--- config.mk ---
export PLATFORM = ihp-sg13g2
export DESIGN_NAME = card_deck
export DESIGN_NICKNAME = d
export VERILOG_FILES = /design/src/rtl/card_deck_pkg.sv /design/src/rtl/card_deck_lfsr16.sv /design/src/rtl/card_deck.sv
export SDC_FILE = /design/constraint.sdc
export NUM_CORES = 1
export LEC_CHECK = 0
export ABC_AREA = 1
export BUFFER_PORTS_ARGS = -buffer_cell sg13g2_buf_4
export CORE_ASPECT_RATIO = 2
export CORE_MARGIN = 24
export CORE_UTILIZATION = 65
export CTS_CLUSTER_DIAMETER = 120
export DETAILED_ROUTE_END_ITERATION = 6
export GPL_ROUTABILITY_DRIVEN = 0
export PLACE_DENSITY = 0.9
export SYNTH_ARGS = -nofsm -noshare
export SYNTH_HDL_FRONTEND = slang
export SYNTH_SLANG_ARGS = --single-unit
--- constraint.sdc ---
create_clock -name CLOCK_50 -period 4.1 [get_ports CLOCK_50]
set_input_delay 0.82 -clock CLOCK_50 [delete_from_list [all_inputs] [get_ports CLOCK_50]]
set_output_delay 0.82 -clock CLOCK_50 [all_outputs]
set_load 0.01 [all_outputs]
--- src/rtl/card_deck_pkg.sv ---
// Shared deck definitions: card encoding, FSM states and the fill/shuffle helpers.
package card_deck_pkg;

  localparam int DECK_CARDS = 52;
  localparam int RANK_W     = 4;
  localparam int SUIT_W     = 2;

  localparam logic [RANK_W-1:0] RANK_ACE = 4'd1;

  typedef enum logic [1:0] {
    ST_FILL    = 2'd0,
    ST_SHUFFLE = 2'd1,
    ST_READY   = 2'd2
  } deck_state_e;

  // Stored card: {suit, rank-1}
  typedef logic [SUIT_W+RANK_W-1:0] card_t;

  function automatic card_t fill_card(input logic [5:0] k);
    logic [SUIT_W-1:0] suit;
    logic [5:0]        base;
    if (k >= 6'd39) begin
      suit = 2'd3;
      base = 6'd39;
    end else if (k >= 6'd26) begin
      suit = 2'd2;
      base = 6'd26;
    end else if (k >= 6'd13) begin
      suit = 2'd1;
      base = 6'd13;
    end else begin
      suit = 2'd0;
      base = 6'd0;
    end
    return {suit, 4'(k - base)};
  endfunction

  // Smallest 2^n-1 covering i, so a masked draw is accepted at least half the time
  function automatic logic [5:0] shuffle_mask(input logic [5:0] i);
    if (i >= 6'd32) begin
      return 6'd63;
    end else if (i >= 6'd16) begin
      return 6'd31;
    end else if (i >= 6'd8) begin
      return 6'd15;
    end else if (i >= 6'd4) begin
      return 6'd7;
    end else if (i >= 6'd2) begin
      return 6'd3;
    end else begin
      return 6'd1;
    end
  endfunction

endpackage

--- src/rtl/card_deck_lfsr16.sv ---
// 16-bit Galois LFSR, x^16+x^14+x^13+x^11, free-running; reused by other game blocks.
module lfsr16 #(
  parameter logic [15:0] SEED = 16'hACE1
) (
  input  logic        CLOCK_50,
  input  logic        reset_n,
  output logic [15:0] q
);

  localparam logic [15:0] SEED_EFF = (SEED == 16'h0000) ? 16'h0001 : SEED;
  localparam logic [15:0] TAPS     = 16'hB400;

  // Right-shifting Galois step; an all-zero seed would lock up, hence SEED_EFF
  always_ff @(posedge CLOCK_50) begin
    if (!reset_n) begin
      q <= SEED_EFF;
    end else if (q[0]) begin
      q <= (q >> 1) ^ TAPS;
    end else begin
      q <= q >> 1;
    end
  end

endmodule

--- src/rtl/card_deck.sv ---
// 52-card deck: fills a register array, Fisher-Yates shuffles it from a
// free-running LFSR, then deals one card per request with 1-cycle latency.
module card_deck
  import card_deck_pkg::*;
#(
  parameter int          DECK_SIZE = DECK_CARDS,
  parameter logic [15:0] LFSR_SEED = 16'hACE1
) (
  input  logic       CLOCK_50,
  input  logic       reset_n,
  input  logic       shuffle_req,
  input  logic       deal_req,
  output logic       card_valid,
  output logic [3:0] card_rank,
  output logic [1:0] card_suit,
  output logic [5:0] cards_left,
  output logic       deck_empty,
  output logic       busy
);

  localparam logic [5:0] LAST_IDX  = 6'(DECK_SIZE - 1);
  localparam logic [5:0] FULL_DECK = 6'(DECK_SIZE);

  deck_state_e state_r, state_n;
  card_t       mem_r [DECK_SIZE];
  logic [5:0]  idx_r, idx_n, ptr_r, ptr_n, left_r, left_n;
  logic        valid_r, valid_n, empty_r, empty_n, busy_r, busy_n;
  logic [3:0]  rank_r, rank_n;
  logic [1:0]  suit_r, suit_n;
  logic [15:0] lfsr_q_s;
  logic [5:0]  cand_s;
  logic        accept_s, fill_we_s, swap_we_s, lfsr_unused_s;
  card_t       top_card_s;

  lfsr16 #(.SEED(LFSR_SEED)) u_lfsr (
    .CLOCK_50 (CLOCK_50),
    .reset_n  (reset_n),
    .q        (lfsr_q_s)
  );

  assign cand_s        = lfsr_q_s[5:0] & shuffle_mask(idx_r);
  assign accept_s      = (cand_s <= idx_r);
  assign top_card_s    = mem_r[ptr_r];
  assign lfsr_unused_s = ^lfsr_q_s[15:6];

  // Next-state, counter and output-register logic; idx_r is the fill index k or shuffle index i
  always_comb begin
    state_n   = state_r;
    idx_n     = idx_r;
    ptr_n     = ptr_r;
    left_n    = left_r;
    valid_n   = 1'b0;
    rank_n    = rank_r;
    suit_n    = suit_r;
    empty_n   = empty_r;
    busy_n    = busy_r;
    fill_we_s = 1'b0;
    swap_we_s = 1'b0;
    case (state_r)
      ST_FILL: begin
        fill_we_s = 1'b1;
        if (idx_r == LAST_IDX) begin
          state_n = ST_SHUFFLE;
          idx_n   = LAST_IDX;
        end else begin
          idx_n = idx_r + 6'd1;
        end
      end
      ST_SHUFFLE: begin
        if (accept_s) begin
          swap_we_s = 1'b1;
          if (idx_r == 6'd1) begin
            state_n = ST_READY;
            ptr_n   = 6'd0;
            left_n  = FULL_DECK;
            busy_n  = 1'b0;
            empty_n = 1'b0;
          end else begin
            idx_n = idx_r - 6'd1;
          end
        end else begin
          idx_n = idx_r;
        end
      end
      ST_READY: begin
        if (shuffle_req) begin
          state_n = ST_FILL;
          idx_n   = 6'd0;
          left_n  = 6'd0;
          busy_n  = 1'b1;
          empty_n = 1'b0;
        end else if (deal_req && (left_r != 6'd0)) begin
          valid_n = 1'b1;
          rank_n  = top_card_s[3:0] + RANK_ACE;
          suit_n  = top_card_s[5:4];
          ptr_n   = ptr_r + 6'd1;
          left_n  = left_r - 6'd1;
          empty_n = (left_r == 6'd1);
        end else begin
          valid_n = 1'b0;
        end
      end
      default: begin
        state_n = ST_FILL;
        idx_n   = 6'd0;
        left_n  = 6'd0;
        busy_n  = 1'b1;
        empty_n = 1'b0;
      end
    endcase
  end

  // State and output registers with synchronous active-low reset
  always_ff @(posedge CLOCK_50) begin
    if (!reset_n) begin
      state_r <= ST_FILL;
      idx_r   <= 6'd0;
      ptr_r   <= 6'd0;
      left_r  <= 6'd0;
      valid_r <= 1'b0;
      rank_r  <= 4'd0;
      suit_r  <= 2'd0;
      empty_r <= 1'b0;
      busy_r  <= 1'b1;
    end else begin
      state_r <= state_n;
      idx_r   <= idx_n;
      ptr_r   <= ptr_n;
      left_r  <= left_n;
      valid_r <= valid_n;
      rank_r  <= rank_n;
      suit_r  <= suit_n;
      empty_r <= empty_n;
      busy_r  <= busy_n;
    end
  end

  // Deck storage: sequential fill, then single-cycle swaps (r == i degenerates to a no-op)
  always_ff @(posedge CLOCK_50) begin
    if (reset_n && fill_we_s) begin
      mem_r[idx_r] <= fill_card(idx_r);
    end else if (reset_n && swap_we_s) begin
      mem_r[idx_r]  <= mem_r[cand_s];
      mem_r[cand_s] <= mem_r[idx_r];
    end
  end

  assign card_valid = valid_r;
  assign card_rank  = rank_r;
  assign card_suit  = suit_r;
  assign cards_left = left_r;
  assign deck_empty = empty_r;
  assign busy       = busy_r;

endmodule

--- ihp-sg13g2_excerpts/config.mk ---
# Some lines of ihp-sg13g2/config.mk
# The design's config.mk overrides what is set with ?=.
export DONT_USE_CELLS += \
sg13g2_lgcp_1 \
sg13g2_sighold \
sg13g2_slgcp_1 \
sg13g2_dfrbp_2
export MIN_ROUTING_LAYER    ?= Metal2
export MAX_ROUTING_LAYER    ?= Metal5
--- ihp-sg13g2_excerpts/tech.lef ---
# Some lines of ihp-sg13g2/lef/sg13g2_tech.lef
LAYER Metal1
  TYPE ROUTING ;
  DIRECTION HORIZONTAL ;
  PITCH 0.42 ;
  WIDTH 0.16 ;
END Metal1
LAYER Metal2
  TYPE ROUTING ;
  DIRECTION VERTICAL ;
  PITCH 0.48 ;
  WIDTH 0.20 ;
END Metal2
LAYER Metal3
  TYPE ROUTING ;
  DIRECTION HORIZONTAL ;
  PITCH 0.42 ;
  WIDTH 0.20 ;
END Metal3
LAYER Metal4
  TYPE ROUTING ;
  DIRECTION VERTICAL ;
  PITCH 0.48 ;
  WIDTH 0.20 ;
END Metal4
LAYER Metal5
  TYPE ROUTING ;
  DIRECTION HORIZONTAL ;
  PITCH 0.42 ;
  WIDTH 0.20 ;
END Metal5
# Some lines of ihp-sg13g2/lef/sg13g2_stdcell.lef
SITE CoreSite
  CLASS CORE ;
  SIZE 0.48 BY 3.78 ;
END CoreSite
--- ihp-sg13g2_excerpts/setRC.tcl ---
# Some lines of ihp-sg13g2/setRC.tcl
# Resistance in kohm and capacitance in pF, per um of wire. Final timing uses extracted values instead.
set_layer_rc -layer Metal2 -resistance 2.53519E-03 -capacitance 1.69121E-04
set_layer_rc -layer Metal3 -resistance 1.54329E-03 -capacitance 1.82832E-04
set_layer_rc -layer Metal4 -resistance 6.31424E-04 -capacitance 1.66454E-04
set_layer_rc -layer Metal5 -resistance 6.84051E-04 -capacitance 8.57431E-05
set_wire_rc -signal -resistance 2.07259E-03 -capacitance 1.73072E-04
set_wire_rc -clock -resistance 2.48603E-03 -capacitance 1.44812E-04
--- ihp-sg13g2_excerpts/cells.lib ---
/* Parts of the Liberty data used for synthesis and timing (excerpt, values as in the source). It
   holds, for a selection of cell families, the type with the most instances after synthesis of the
   first run. It also covers part of the worst setup path after layout of the first run. Delay
   tables are given for some arcs of that path, cut to the rows and columns near its slews and
   loads. Further tables are examples, with their first few index points only. Other cells,
   attributes and tables are omitted. */
/* ihp-sg13g2/lib/sg13g2_stdcell_typ_1p20V_25C.lib */
library (sg13g2_stdcell_typ_1p20V_25C) {
  delay_model : table_lookup;
  capacitive_load_unit (1,pf);
  leakage_power_unit : "1pW";
  time_unit : "1ns";
  voltage_unit : "1V";
  nom_temperature : 25;
  nom_voltage : 1.2;
  operating_conditions (sg13g2_stdcell_typ_1p20V_25C) {
    process : 1;
    temperature : 25;
    voltage : 1.2;
  }
  power_lut_template (POWER_7x7ds1) {
    variable_1 : input_transition_time;
    variable_2 : total_output_net_capacitance;
  }
  lu_table_template (TIMING_DELAY_7x7ds1) {
    variable_1 : input_net_transition;
    variable_2 : total_output_net_capacitance;
  }
  cell (sg13g2_buf_1) {
    area : 7.2576;
    pin (X) {
      direction : "output";
      function : "A";
      timing () {
        related_pin : "A";
        timing_sense : positive_unate;
        timing_type : combinational;
        cell_rise (TIMING_DELAY_7x7ds1) {
          index_1 ("0.0966, 0.174, 0.3294, 0.6408");
          index_2 ("0.0234, 0.039, 0.0648");
          values ( \
            "0.149228, 0.192875, 0.26469", \
            "0.170779, 0.214343, 0.286279", \
            "0.202704, 0.246186, 0.317797", \
            "0.249008, 0.292117, 0.363637" \
          );
        }
      }
    }
    pin (A) {
      direction : "input";
      capacitance : 0.00226339;
      rise_capacitance : 0.00229273;
      fall_capacitance : 0.00223405;
    }
  }
  cell (sg13g2_dfrbpq_1) {
    area : 48.9888;
    pin (Q) {
      direction : "output";
      function : "IQ";
      timing () {
        related_pin : "CLK";
        timing_sense : non_unate;
        timing_type : rising_edge;
        cell_fall (TIMING_DELAY_7x7ds1) {
          index_1 ("0.0186, 0.0966");
          index_2 ("0.001, 0.0234");
          values ( \
            "0.154285, 0.209118", \
            "0.191894, 0.246853" \
          );
        }
      }
    }
    pin (CLK) {
      direction : "input";
      capacitance : 0.00276968;
      rise_capacitance : 0.00296935;
      fall_capacitance : 0.00253673;
    }
    pin (D) {
      direction : "input";
      capacitance : 0.00141962;
      rise_capacitance : 0.00140953;
      fall_capacitance : 0.00142972;
    }
    pin (RESET_B) {
      direction : "input";
      capacitance : 0.00508666;
      rise_capacitance : 0.00509659;
      fall_capacitance : 0.00507838;
    }
    ff (IQ,IQN) {
      clear : "RESET_B'";
      clocked_on : "CLK";
      next_state : "D";
    }
  }
  cell (sg13g2_nand2_1) {
    area : 7.2576;
    cell_leakage_power : 81.2456;
    pin (Y) {
      direction : "output";
      function : "!(A*B)";
      timing () {
        related_pin : "A";
        timing_sense : negative_unate;
        timing_type : combinational;
        cell_rise (TIMING_DELAY_7x7ds1) {
          index_1 ("0.0966, 0.174");
          index_2 ("0.001, 0.0234");
          values ( \
            "0.0437056, 0.129513", \
            "0.0541793, 0.163308" \
          );
        }
      }
      internal_power () {
        related_pin : "B";
        rise_power (POWER_7x7ds1) {
          index_1 ("0.0186, 0.0966");
          index_2 ("0.001, 0.0234, 0.039");
          values ( \
            "0.00191815, 0.00206323, 0.00203896", \
            "0.00176814, 0.00192937, 0.00193448" \
          );
        }
      }
    }
    pin (A) {
      direction : "input";
      capacitance : 0.00288593;
      rise_capacitance : 0.00292764;
      fall_capacitance : 0.00284422;
    }
    pin (B) {
      direction : "input";
      capacitance : 0.00297812;
      rise_capacitance : 0.00309603;
      fall_capacitance : 0.0028602;
    }
  }
  cell (sg13g2_nand2_2) {
    area : 10.8864;
    pin (Y) {
      direction : "output";
      function : "!(A*B)";
      timing () {
        related_pin : "A";
        timing_sense : negative_unate;
        timing_type : combinational;
        cell_rise (TIMING_DELAY_7x7ds1) {
          index_1 ("0.0966, 0.174, 0.3294");
          index_2 ("0.001, 0.0468, 0.078");
          values ( \
            "0.0389719, 0.129352, 0.17423", \
            "0.0479238, 0.162963, 0.213153", \
            "0.0586559, 0.215349, 0.278572" \
          );
        }
      }
    }
    pin (A) {
      direction : "input";
      capacitance : 0.00559162;
      rise_capacitance : 0.00568422;
      fall_capacitance : 0.00549903;
    }
    pin (B) {
      direction : "input";
      capacitance : 0.00571313;
      rise_capacitance : 0.00595231;
      fall_capacitance : 0.00547395;
    }
  }
  cell (sg13g2_nor2_1) {
    area : 7.2576;
    cell_leakage_power : 82.9235;
    pin (Y) {
      direction : "output";
      function : "!(A+B)";
      timing () {
        related_pin : "B";
        timing_sense : negative_unate;
        timing_type : combinational;
        cell_fall (TIMING_DELAY_7x7ds1) {
          index_1 ("0.0186, 0.0966");
          index_2 ("0.001, 0.0234");
          values ( \
            "0.0219387, 0.0737406", \
            "0.0431965, 0.119781" \
          );
        }
      }
    }
    pin (A) {
      direction : "input";
      capacitance : 0.00304068;
      rise_capacitance : 0.00301218;
      fall_capacitance : 0.00306918;
    }
    pin (B) {
      direction : "input";
      capacitance : 0.00291906;
      rise_capacitance : 0.00299277;
      fall_capacitance : 0.00284534;
    }
  }
  cell (sg13g2_o21ai_1) {
    area : 9.072;
    cell_leakage_power : 126.64;
    pin (Y) {
      direction : "output";
      function : "!((A1+A2)*B1)";
      timing () {
        related_pin : "A2";
        timing_sense : negative_unate;
        timing_type : combinational;
        cell_rise (TIMING_DELAY_7x7ds1) {
          index_1 ("0.0186, 0.0966, 0.174, 0.3294");
          index_2 ("0.001, 0.0234, 0.039");
          values ( \
            "0.0584838, 0.216364, 0.323736", \
            "0.0878974, 0.251992, 0.359716", \
            "0.108542, 0.286795, 0.394957", \
            "0.138326, 0.351492, 0.466028" \
          );
        }
      }
    }
    pin (A1) {
      direction : "input";
      capacitance : 0.00337155;
      rise_capacitance : 0.00346418;
      fall_capacitance : 0.00327892;
    }
    pin (A2) {
      direction : "input";
      capacitance : 0.0033406;
      rise_capacitance : 0.00352754;
      fall_capacitance : 0.00315366;
    }
    pin (B1) {
      direction : "input";
      capacitance : 0.00320963;
      rise_capacitance : 0.00329962;
      fall_capacitance : 0.00311964;
    }
  }
}
=== Word-level counts from Yosys, hierarchy flattened ===
Memory sizes are Yosys's and may differ from the RTL's. A register that Yosys moved wholly into a read port is not among the register bits.
Cells that the tools add are included.

* Register bits: 45
* Memory bits (writable): 312
* Input port bits: 4
* Output and inout bits: 15
* Memories: 1

* Add/subtract/negate cells: 6
* Order comparisons: 9
* Eq/ne operators: 13
* Muxes and demuxes: 55
* Bitwise logic cells: 7
* Reductions and logical operators: 13

{| class="wikitable"
|+ Memory list
! memory !! words !! width !! rd ports !! clocked after memory_dff !! write ports !! line !! source
|-
| mem_r || 52 || 6 || 3 || 2 || 2 || card_deck.sv:25 || <nowiki>card_t mem_r [DECK_SIZE];</nowiki>
|}

{| class="wikitable"
|+ Operators by type and width
! operator !! number
|-
| 2-to-1 mux 6 bit || 18
|-
| one-hot mux 6 bit (3 select lines) || 2
|-
| 2-to-1 mux 4 bit || 5
|-
| 2-to-1 mux 16 bit || 1
|-
| 2-to-1 mux 2 bit || 8
|-
| 2-to-1 mux 1 bit || 15
|-
| != test 2 bit (second input constant) || 7
|-
| adder 6 x 1 -> 6 bit (second input constant) || 2
|-
| equality test 6 x 1 -> 1 bit (second input constant) || 2
|-
| greater-or-equal comparator 6 x 4 -> 1 bit (second input constant) || 2
|-
| greater-or-equal comparator 6 x 5 -> 1 bit (second input constant) || 2
|-
| greater-or-equal comparator 6 bit (second input constant) || 2
|-
| one-hot mux 6 bit (2 select lines) || 1
|-
| AND reduction 4 bit || 3
|-
| subtractor 6 x 1 -> 6 bit (second input constant) || 2
|-
| AND 6 bit || 1
|-
| equality test 6 bit (second input constant) || 1
|-
| greater-or-equal comparator 6 x 2 -> 1 bit (second input constant) || 1
|-
| greater-or-equal comparator 6 x 3 -> 1 bit (second input constant) || 1
|-
| less-or-equal comparator 6 bit || 1
|-
| one-hot mux 1 bit (3 select lines) || 2
|-
| one-hot mux 2 bit (3 select lines) || 1
|-
| AND reduction 3 bit || 2
|-
| nonzero test 6 bit || 1
|-
| other kinds (15) || 20
|}

=== Logic depth before layout (Yosys ltp) ===
Gate-level depths: netlist of the first run.

* Depth after elaboration: 15
* Depth in mapped cells: 24
* Mapped depth without buffers: 18

=== Hierarchy ===
A second synthesis of the first run with hierarchy kept.

* Cells, all modules: 4268
* Area total of the unflattened synthesis: 51916.2 um^2

{| class="wikitable"
|+ By module, submodules not included
! module !! times used !! cells each !! area an instance (um^2)
|-
| card_deck || 1 || 4222 || 50852.9
|-
| lfsr16 || 1 || 46 || 1063.2
|}

=== Worst setup path after synthesis of the first run ===
No wires, ideal clock.

* Kind: input-to-reg
* Start: in reset_n
* End: mem mem_r[45][2] in the netlist's numbering
* Library setup time: 0.119 ns
* Data arrival time: 1.915 ns
* Setup slack: 2.066 ns
* Stages: 14
* Path through: buf_1 inv_1 nor2_1 nand2_2 buf_8 nand2_2 buf_8 buf_16 nand2_2 o21ai_1 buf_4 nor2_2 a21oi_2 nand2_2

{| class="wikitable"
|+ RTL lines
! item !! line !! source
|-
| start, declared || card_deck.sv:10 || <nowiki>input logic reset_n,</nowiki>
|-
| end, declared || card_deck.sv:25 ||
|}

=== The excerpt's cells in the synthesized netlist of the first run ===
{| class="wikitable"
|+ Instances and area
! library cell !! number !! area of all instances (um^2)
|-
| nand2_1 || 802 || 5820.6
|-
| o21ai_1 || 618 || 5606.5
|-
| nor2_1 || 503 || 3650.6
|-
| dfrbpq_1 || 369 || 18076.9
|-
| buf_1 || 109 || 791.1
|-
| nand2_2 || 64 || 696.7
|-
| other types (27) || 1874 || 17966.0
|-
| all cells || 4339 || 52608.3
|}

=== Cell delays on the worst setup path of the routed design of the first run ===
With extracted wires. A load is pins plus wire; the timer also models wire resistance, so a delay can differ from the table's value at that load.

* Kind: reg-to-reg
* Launch clock arrival: 0.3026 ns

{| class="wikitable"
|+ Arc by arc
! library cell !! timing arc !! edge in and out !! wire delay to the input (ns) !! slew at the input (ns) !! load capacitance (pF) !! cell delay (ns) !! arrival at the output (ns)
|-
| dfrbpq_1 || CLK to Q || rise to fall || 0.0000 || 0.0251 || 0.0136 || 0.1878 || 0.4904
|-
| nor2_2 || B to Y || fall to rise || 0.0007 || 0.0500 || 0.0291 || 0.1290 || 0.6200
|-
| nand3_1 || A to Y || rise to fall || 0.0017 || 0.1354 || 0.0179 || 0.1946 || 0.8164
|-
| nand2_2 || A to Y || fall to rise || 0.0019 || 0.1792 || 0.0467 || 0.1604 || 0.9786
|-
| buf_1 || A to X || rise to rise || 0.0054 || 0.1289 || 0.0488 || 0.2250 || 1.2091
|-
| buf_1 || A to X || rise to rise || 0.0052 || 0.2045 || 0.0294 || 0.1929 || 1.4073
|-
| nand3_1 || B to Y || rise to fall || 0.0014 || 0.1264 || 0.0770 || 0.5482 || 1.9569
|-
| buf_2 || A to X || fall to fall || 0.0056 || 0.6412 || 0.0860 || 0.3130 || 2.2755
|-
| o21ai_1 || A2 to Y || fall to rise || 0.0204 || 0.1529 || 0.0045 || 0.1304 || 2.4263
|-
| nor2_1 || A to Y || rise to fall || 0.0003 || 0.0986 || 0.0293 || 0.1365 || 2.5631
|-
| nand2_1 || B to Y || fall to rise || 0.0033 || 0.1086 || 0.0056 || 0.0718 || 2.6382
|-
| nand2_1 || A to Y || rise to fall || 0.0004 || 0.0518 || 0.0048 || 0.0572 || 2.6957
|-
| nand2_1 || A to Y || fall to rise || 0.0003 || 0.1116 || 0.0036 || 0.0562 || 2.7522
|-
| nor2_1 || B to Y || rise to fall || 0.0003 || 0.0495 || 0.0087 || 0.0512 || 2.8036
|-
| nand2_2 || B to Y || fall to rise || 0.0006 || 0.0476 || 0.0452 || 0.1008 || 2.9051
|-
| nand2_1 || A to Y || rise to fall || 0.0043 || 0.1073 || 0.0722 || 0.3620 || 3.2714
|-
| buf_2 || A to X || fall to fall || 0.0144 || 0.4134 || 0.0423 || 0.2265 || 3.5122
|-
| buf_1 || A to X || fall to fall || 0.0089 || 0.0917 || 0.0461 || 0.1867 || 3.7078
|-
| o21ai_1 || A2 to Y || fall to rise || 0.0060 || 0.1488 || 0.0055 || 0.1368 || 3.8506
|}

* Data arrival time: 3.8512 ns
* Required time: 4.2687 ns
* Setup slack: 0.4175 ns

==> results of run 1 <==
## registers in the layout, indices dropped and copies added (netlist names), named ones only
signal and cells:
busy 1, card_rank 4, card_suit 2, card_valid 1
cards_left 6, deck_empty 1, idx_r 6, mem_r 312
ptr_r 6, state_r 2, u_lfsr.q 16
## metrics by stage
step / instance area [um^2] / utilization [%]
after CTS: 56100 / 70.2
final: 56100 / 70.2
after floorplan: 55300 / -
after detailed placement: 53400 / 66.9
after global placement: 53400 / 66.9
after global routing: 56100 / 70.2
## cell families (layout without fill, tap and decap cells)
family / after synthesis / after routing / synth area share [%]
other: 1 / 369 / 0.0138
AOI/OAI and AO/OA: 1074 / 1074 / 18.9
buffers and inverters: 780 / 858 / 13.8
DFF: 369 / 369 / 34.4
xor gates and xnor gates: 9 / 9 / 0.248
and+or+nand+nor: 2106 / 2106 / 32.7
## worst max-delay path: cells and delay by family (launching register included)
family,cells,cell delay (ns)
AOI/OAI and AO/OA,2,0.27
buffers and inverters,5,1.15
DFF,1,0.19
and+or+nand+nor,11,1.87
## routing by layer
| layer | up-vias | track usage, % |
|---|---|---|
| Metal5 | - | 0.139 |
| Metal2 | 15525 | 47.2 |
| Metal3 | 4719 | 23.4 |
| Metal1 | 14955 | - |
| Metal4 | 633 | 16.6 |
## cells in the mapped netlist (53+ instances only)
cell type,count
buf_8,64
nand2_2,64
nand3_1,490
dfrbpq_1,369
nor2_2,106
buf_1,109
buf_2,126
o21ai_1,618
buf_4,88
a21oi_1,385
a22oi_1,53
nor2_1,503
nand2_1,802
inv_1,341
## worst paths after layout
check / endpoint / slack [ns]
worst max-delay path: mem_r[45][4] / 0.42
worst min-delay path: u_lfsr.q[2] / 0.26
worst max register to register: mem_r[45][4] / 0.42
worst min register to register: u_lfsr.q[2] / 0.26
## final cells by class
class / count / area, um^2
multi-input combinational: 3189 / 27300
fill: 4036 / 23800
sequential: 369 / 18100
timing repair buffer: 413 / 3170
tie: 369 / 2680
clock buffer: 58 / 2630
inverter: 386 / 2230
clock inverter: 1 / 5.44
## report_power, final
| part | internal, mW | switching [mW] |
|---|---|---|
| Clock | 2.05 | 1.14 |
| Sequential | 4.88 | 0.123 |
| Combinational | 0.268 | 0.872 |
==> flow_summary.json, run 1 <==
{
  "finalCritPeriodShare_pct": 89.8,
  "slew_violations": 0,
  "grt_max_degree": 9,
  "die_area_mm2": 0.112,
  "drv_fanout": 0,
  "worstPathMaxFanout": 8,
  "first_pass_iters": 7,
  "hold_start": "u_lfsr.q[3]",
  "holdPathStages": 2,
  "crit_required_ns": 4.27,
  "die_w_um": 249,
  "cts-buffers-inserted": 56,
  "period_minus_slack_ns": 3.68,
  "start_util_pct": 65.9,
  "remaining_drc_errors": 34,
  "cts_resized": 0,
  "syn_inst": 4339,
  "drtIter0Drc": 6174,
  "synth_top_cell_by_area": "dfrbpq_1",
  "core_area_mm2": 0.0798,
  "top_layer_used": "Metal5",
  "layout_commonest_cell": "nand2_1",
  "synth.distinct_cells": 33,
  "synth.avg_cell_area_um2": 12.1,
  "reg2reg_depth": 18,
  "mostFrequentLayoutCells": "nand2_1 (802), o21ai_1 (618), nor2_1 (503)",
  "grt_usage_pct": 20.8,
  "drive_gt1_share_pct": 6.94,
  "synth-seq-cells": 369,
  "synth_area_mm2": 0.0526,
  "yosysWarnings": 1,
  "grt_setup_unrepaired": "no",
  "p_leak_nw": 1760,
  "final_cells": 4785,
  "clkTransAtPathRegs_ns": 0.03,
  "dpl.cell_count": 4726,
  "port_buffers": 18,
  "tightest_slew_ns": 0.880,
  "gr-total-overflow": 0,
  "critPathLaunch": "idx_r[4]",
  "die_h_um": 450,
  "fin_ws_ns": 0.418,
  "r2r-start": "idx_r[4]",
  "p_per_area_mw_per_mm2": 167,
  "crit_top_cell": "nand2_1",
  "setup_viol": 0,
  "relSlewSlack_pct": 64.9,
  "violations": "DRC",
  "tns_ns": 0,
  "wl_metal4_mm": 57.8,
  "avgRoutedWirePerCell_um": 38.1,
  "wirelength_mm": 182,
  "holdBufCountCts": 0,
  "yosysSeqAreaShare_pct": 34.4,
  "post-dp-hpwl_mm": 145,
  "viasPerCell": 7.49,
  "drv_cap": 0,
  "grt_pass1_wl_mm": 254,
  "fin_skew_ns": 0.0335,
  "htree_levels": 3,
  "dp_slack_ns": 0.634,
  "clk_latency_ns": 0.32,
  "fin_total_pwr_mw": 9.34,
  "hold_viol": 0,
  "grt_pass1_vias": 30921,
  "clock.fmax_ghz": 0.272,
  "hold_slack_ns": 0.258,
  "slowest_stage": "nand3_1",
  "cp-end-kind": "flip-flop",
  "detail_route.wirelength.metal2_mm": 63.7,
  "ir_drop_v": 0.00610,
  "yosys-top-cells-area": "dfrbpq_1 (34%), nand2_1 (11%), o21ai_1 (11%), nand3_1 (8.4%), nor2_1 (6.9%)",
  "cp-start-kind": "flip-flop",
  "cts_buffer_depth": 3,
  "critPathArrivalTime_ns": 3.85,
  "vias": 35832,
  "crit_type": "reg2reg",
  "status": "complete, but fails checks",
  "final_antenna_net_count": 0,
  "area_growth_syn_to_layout_pct": 6.54,
  "crit_chain": "nor2_2, nand3_1, nand2_2, buf_1, buf_1, nand3_1, buf_2, o21ai_1, nor2_1, nand2_1, nand2_1, nand2_1, nor2_1, nand2_2, nand2_1, buf_2, buf_1, o21ai_1",
  "cts.sinks": 369,
  "num_rows": 105,
  "io_pins": 19,
  "cts_setup_buffers": 0,
  "wl_metal3_mm": 57.4,
  "cts_tree": "built",
  "clockRootBuffer": "buf_16",
  "antenna_found_initial": 0,
  "fin_nets": 4788,
  "max_stage_delay_ns": 0.55,
  "n_antenna_cell": 0,
  "synth_ff_type": "dfrbpq_1",
  "min_path_type": "reg2reg",
  "tap_cells": 0,
  "yosysTopAreaCellShare_pct": 34.4
}
No activity file was read; power rests on OpenSTA's default activity.
==> run 2: changes to the inputs <==
Settings changed: CORE_MARGIN 24 to 20.
==> run 2 against run 1 <==
Against the previous run: the run still ends with DRC unresolved; maximum frequency up 6.7%; routed wire length down 0.39%; clock-buffer cell count unchanged; critical endpoint is now mem_r[41][2]; clock skew down 0.022 ns; first-iteration DRC count down 13%; setup slack better by 0.23 ns; sequential power about the same; clock power about the same; combinational power about the same; sequential share of layout area about the same; worst hold slack better by 0.0029 ns; largest cell class unchanged.
==> flow_summary.json, run 2 (synthesized netlist as in run 1, its figures left out) <==
{
  "drtIter0Drc": 5352,
  "drv_fanout": 0,
  "critPathLaunch": "idx_r[3]",
  "clockRootBuffer": "buf_16",
  "grt_pass1_wl_mm": 255,
  "first_pass_iters": 7,
  "tap_cells": 0,
  "start_util_pct": 66.1,
  "area_growth_syn_to_layout_pct": 6.53,
  "setup_viol": 0,
  "hold_start": "u_lfsr.q[9]",
  "fin_skew_ns": 0.0117,
  "io_pins": 19,
  "wirelength_mm": 182,
  "layout_commonest_cell": "nand2_1",
  "dpl.cell_count": 4721,
  "n_antenna_cell": 0,
  "busiest_layer": "Metal2",
  "clkTransAtPathRegs_ns": 0.03,
  "post-dp-hpwl_mm": 146,
  "clock.fmax_ghz": 0.290,
  "fillCellCount": 4029,
  "avgRoutedWirePerCell_um": 38.0,
  "ir_drop_v": 0.00492,
  "core_area_mm2": 0.0796,
  "p_per_area_mw_per_mm2": 167,
  "die_area_mm2": 0.107,
  "cts_buffer_depth": 3,
  "drv_cap": 0,
  "grt_pass1_vias": 30887,
  "drive_gt1_share_pct": 6.88,
  "top_regs": "mem_r: 312 flops, u_lfsr.q: 16 flops",
  "critPathArrivalTime_ns": 3.60,
  "cts_tree": "built",
  "worstPathMaxFanout": 8,
  "violations": "DRC",
  "crit_chain": "inv_8, buf_1, nand3_1, nand2_2, buf_1, nand2_2, nor2_2, buf_1, buf_1, nand2_1, o21ai_1, nor2_1, nand2_1, nand2_1, nand2_1, nor2_1, nand2_2, nand2_1, buf_1, buf_2, o21ai_1",
  "htree_levels": 3,
  "num_rows": 105,
  "cts.sinks": 369,
  "die_w_um": 241,
  "finalCritPeriodShare_pct": 84.2,
  "holdPathStages": 2,
  "crit_type": "reg2reg",
  "gr-total-overflow": 0,
  "status": "complete, but fails checks",
  "viasPerCell": 7.49,
  "slowest_stage": "nand2_1",
  "holdBufCountCts": 0,
  "port_buffers": 18,
  "crit_required_ns": 4.25,
  "hold_viol": 0,
  "vias": 35813,
  "critical_path_depth": 21,
  "cts_setup_buffers": 0,
  "tightest_slew_ns": 0.978,
  "use_metal3_pct": 24.4,
  "cp-end-kind": "flip-flop",
  "antenna_found_initial": 0,
  "period_minus_slack_ns": 3.45,
  "path_buf_inv": 7,
  "die_h_um": 442,
  "grt.metal2_usage_pct": 51.6,
  "final_cells": 4780,
  "gr-usage-metal4_pct": 15.6,
  "final_antenna_net_count": 0,
  "max_stage_delay_ns": 0.38,
  "tns_ns": 0,
  "reg2reg_depth": 21,
  "mostFrequentLayoutCells": "nand2_1 (802), o21ai_1 (618), nor2_1 (503)",
  "grt_max_degree": 9,
  "cts-buffers-inserted": 56,
  "slew_violations": 0,
  "p_leak_nw": 1750,
  "top_register": "mem_r",
  "largest_register_ffs": 312,
  "cts_resized": 0,
  "grt_usage_pct": 21.8,
  "relSlewSlack_pct": 61.0,
  "min_path_type": "reg2reg",
  "cp_top_family": "simple AND/OR/NAND/NOR gates",
  "cp-start-kind": "flip-flop",
  "clk_latency_ns": 0.29,
  "grt_setup_unrepaired": "no",
  "r2r-start": "idx_r[3]",
  "remaining_drc_errors": 8,
  "fin_nets": 4783
}
[run 2: layer usage]
layer / up-vias / part of all wire (%) / wire [um]
Metal5: - / 1.5 / 2800
Metal3: 4719 / 31 / 57100
Metal1: 14955 / - / -
Metal2: 15608 / 36 / 65600
Metal4: 531 / 31 / 56100
[run 2: area by class of cell]
type                            instances  area [um^2]  share of cell area, %
Timing Repair Buffer                  408         3160                   5.65
Multi-Input combinational cell       3189        27300                   48.6
Inverter                              386         2230                   3.97
Clock buffer                           58         2630                   4.69
Sequential cell                       369        18100                   32.3
Tie cell                              369         2680                   4.78
Clock inverter                          1         5.44                0.00971
[run 2: worst min-delay path, cell delays in order, from the launching register on]
cell and delay (ns):
dfrbpq_1 0.17, nand2_1 0.04, inv_1 0.02
[run 2: path summary, 6_finish.rpt]
check | endpoint | slack, ns
max | mem_r[41][2] | 0.65
min | u_lfsr.q[8] | 0.26
max reg2reg | mem_r[41][2] | 0.65
min reg2reg | u_lfsr.q[8] | 0.26
[run 2: power breakdown]
group / internal, mW / switching, mW
combinational: 0.266 / 0.867
sequential: 4.88 / 0.138
clock: 2.06 / 1.15
total: 7.21 / 2.15
[run 2: metrics by stage]
| step | hold slack (ns) | area [um^2] | power [mW] | setup WS (ns) | utilization, % |
|---|---|---|---|---|---|
| after floorplan | 0.241 | 55300 | 5.68 | 2.07 | - |
| after global placement | 0.250 | 53400 | 6.08 | 1.02 | 67.1 |
| after detailed placement | 0.256 | 53400 | 6.09 | 0.899 | 67.1 |
| after CTS | 0.263 | 56000 | 9.23 | 0.874 | 70.4 |
| after global routing | 0.277 | 56000 | 9.48 | 0.577 | 70.4 |
| final | 0.261 | 56000 | 9.36 | 0.648 | 70.4 |
==> run 3: changes to the inputs <==
Settings changed: CORE_UTILIZATION 65 to 59, PLACE_DENSITY 0.9 to 0.87.
Clock period 4.1 ns to 3.1 ns, I/O delays scaled along.
==> run 3 against run 2 <==
Against the previous run: the flow now finishes without violations; sequential cell count unchanged; via count down 0.48%; largest cell class unchanged; setup slack lost 0.64 ns; clock skew is 0.00083 ns higher; clock power increased by 32%; critical path depth shrank 2; power rose by 33%; die area increased by 8.8%; highest routed layer unchanged; routed wire length increased by 1.7%.
==> flow_summary.json, run 3 (synthesized netlist as in run 1, its figures left out) <==
{
  "wl_metal4_mm": 59.1,
  "drv_cap": 0,
  "num_rows": 111,
  "cp-end-kind": "flip-flop",
  "ir_drop_v": 0.00843,
  "cp_top_family": "simple AND/OR/NAND/NOR gates",
  "top_regs": "mem_r: 312 flops, u_lfsr.q: 16 flops",
  "top_register": "mem_r",
  "dpl.cell_count": 4790,
  "detail_route.wirelength.metal2_mm": 65.9,
  "crit_type": "reg2reg",
  "avgRoutedWirePerCell_um": 38.0,
  "fin_skew_ns": 0.0125,
  "status": "complete, no violations",
  "crit_chain": "nor2_2, nand3_1, nand2_2, buf_1, nor3_1, buf_1, buf_1, nand2_1, nand2_1, nor2_1, nand2_1, nand2_1, nand2_1, nor2_1, nand2_1, nand2_2, buf_1, buf_2, o21ai_1",
  "clk_latency_ns": 0.29,
  "hold_viol": 0,
  "critPathArrivalTime_ns": 3.26,
  "final_util_pct": 64.2,
  "io_pins": 19,
  "area_growth_syn_to_layout_pct": 7.81,
  "finalCritPeriodShare_pct": 99.9,
  "start_util_pct": 59.5,
  "gr-total-overflow": 0,
  "p_per_area_mw_per_mm2": 219,
  "period_minus_slack_ns": 3.10,
  "crit_top_cell": "nand2_1",
  "drtIter0Drc": 5577,
  "setup_viol": 0,
  "slew_violations": 0,
  "antenna_found_initial": 0,
  "worstPathMaxFanout": 8,
  "htree_levels": 3,
  "path_buf_inv": 5,
  "grt_usage_pct": 20.4,
  "final_antenna_net_count": 0,
  "port_buffers": 18,
  "vias": 35642,
  "top_layer_used": "Metal5",
  "hold_slack_ns": 0.264,
  "wirelength_mm": 185,
  "tightest_slew_ns": 0.815,
  "tns_ns": 0,
  "mostFrequentLayoutCells": "nand2_1 (802), o21ai_1 (618), nor2_1 (502)",
  "wl_metal3_mm": 57.0,
  "cts-buffers-inserted": 56,
  "tap_cells": 0,
  "crit_required_ns": 3.26,
  "cts_tree": "built",
  "layout_commonest_cell": "nand2_1",
  "clockRootBuffer": "buf_16",
  "clock.fmax_ghz": 0.323,
  "clkTransAtPathRegs_ns": 0.02,
  "min_path_type": "reg2reg",
  "core_area_mm2": 0.0884,
  "drive_gt1_share_pct": 7.91,
  "holdBufCountCts": 0,
  "die_area_mm2": 0.116,
  "grt_pass1_vias": 30767,
  "die_w_um": 251,
  "first_pass_iters": 6,
  "slowest_stage": "buf_1",
  "max_stage_delay_ns": 0.26,
  "viasPerCell": 7.34,
  "grt_pass1_wl_mm": 256,
  "fin_nets": 4858,
  "die_h_um": 462,
  "largest_register_ffs": 312,
  "final_cells": 4856,
  "grt_setup_unrepaired": "no",
  "relSlewSlack_pct": 67.5,
  "remaining_drc_errors": 0,
  "cts_buffer_depth": 3,
  "grt_max_degree": 9,
  "post-dp-hpwl_mm": 150,
  "drv_fanout": 0,
  "p_leak_nw": 2240,
  "cts.sinks": 369,
  "cp-start-kind": "flip-flop"
}
[run 3: cell types whose count changed in the layout (fill, tap and decap cells not counted)]
| cell | before | now |
|---|---|---|
| nor2_1 | 503 | 502 |
| nor2_2 | 106 | 107 |
| buf_8 | 2 | 1 |
| inv_2 | 37 | 38 |
| inv_1 | 342 | 341 |
| buf_1 | 375 | 397 |
| buf_4 | 21 | 28 |
| antennanp | 0 | 1 |
| buf_2 | 10 | 57 |
[run 3: area by class of cell]
cell class	count	area [um^2]
Inverter	386	2230
Tie cell	369	2680
Clock buffer	58	2630
Clock inverter	1	5.44
Sequential cell	369	18100
Antenna cell	1	5.44
Fill cell	4759	31700
Timing Repair Buffer	483	3830
Multi-Input combinational cell	3189	27300
[run 3: per-layer routing]
layer	vias up	GRT usage, %
Metal1	15112	-
Metal2	15492	46.4
Metal3	4544	22.4
Metal4	494	16.5
Metal5	-	0.0845
[run 3: stage by stage]
step,setup slack [ns],instance area (um^2),total power [mW]
2_1_floorplan,1.27,55300,7.51
3_3_place_gp,0.0653,54000,8.09
3_5_place_dp,-0.0262,54000,8.10
4_1_cts,0.0128,56700,12.3
5_1_grt,0.00975,56700,12.6
6_report,0.00460,56700,12.4
[run 3: power breakdown]
| part | switching (mW) | internal [mW] |
|---|---|---|
| logic | 1.17 | 0.374 |
| registers | 0.178 | 6.46 |
| clock network | 1.52 | 2.72 |
[run 3: path summary, 6_finish.rpt]
path                    start  cells after the start           end  slack [ns]
setup reg to reg     idx_r[4]                     19  mem_r[17][3]       0.005
hold reg to reg   u_lfsr.q[9]                      2   u_lfsr.q[8]        0.26
setup / recovery     idx_r[4]                     19  mem_r[17][3]       0.005
hold / removal    u_lfsr.q[9]                      2   u_lfsr.q[8]        0.26
[run 3: what timing repair did]
action,CTS,global route
setup buffers,3,3
gates cloned,0,0
setup endpoints to repair,22,123
pin swaps,1,2
resized for setup,2,6
[run 3: worst reg2reg max path, stage delays in order, from the launching register on]
cell	delay (ns)
dfrbpq_1	0.22
nor2_2	0.15
nand3_1	0.24
nand2_2	0.09
buf_1	0.23
nor3_1	0.11
buf_1	0.26
buf_1	0.22
nand2_1	0.06
nand2_1	0.15
nor2_1	0.10
nand2_1	0.11
nand2_1	0.09
nand2_1	0.07
nor2_1	0.07
nand2_1	0.16
nand2_2	0.19
buf_1	0.15
buf_2	0.19
o21ai_1	0.10
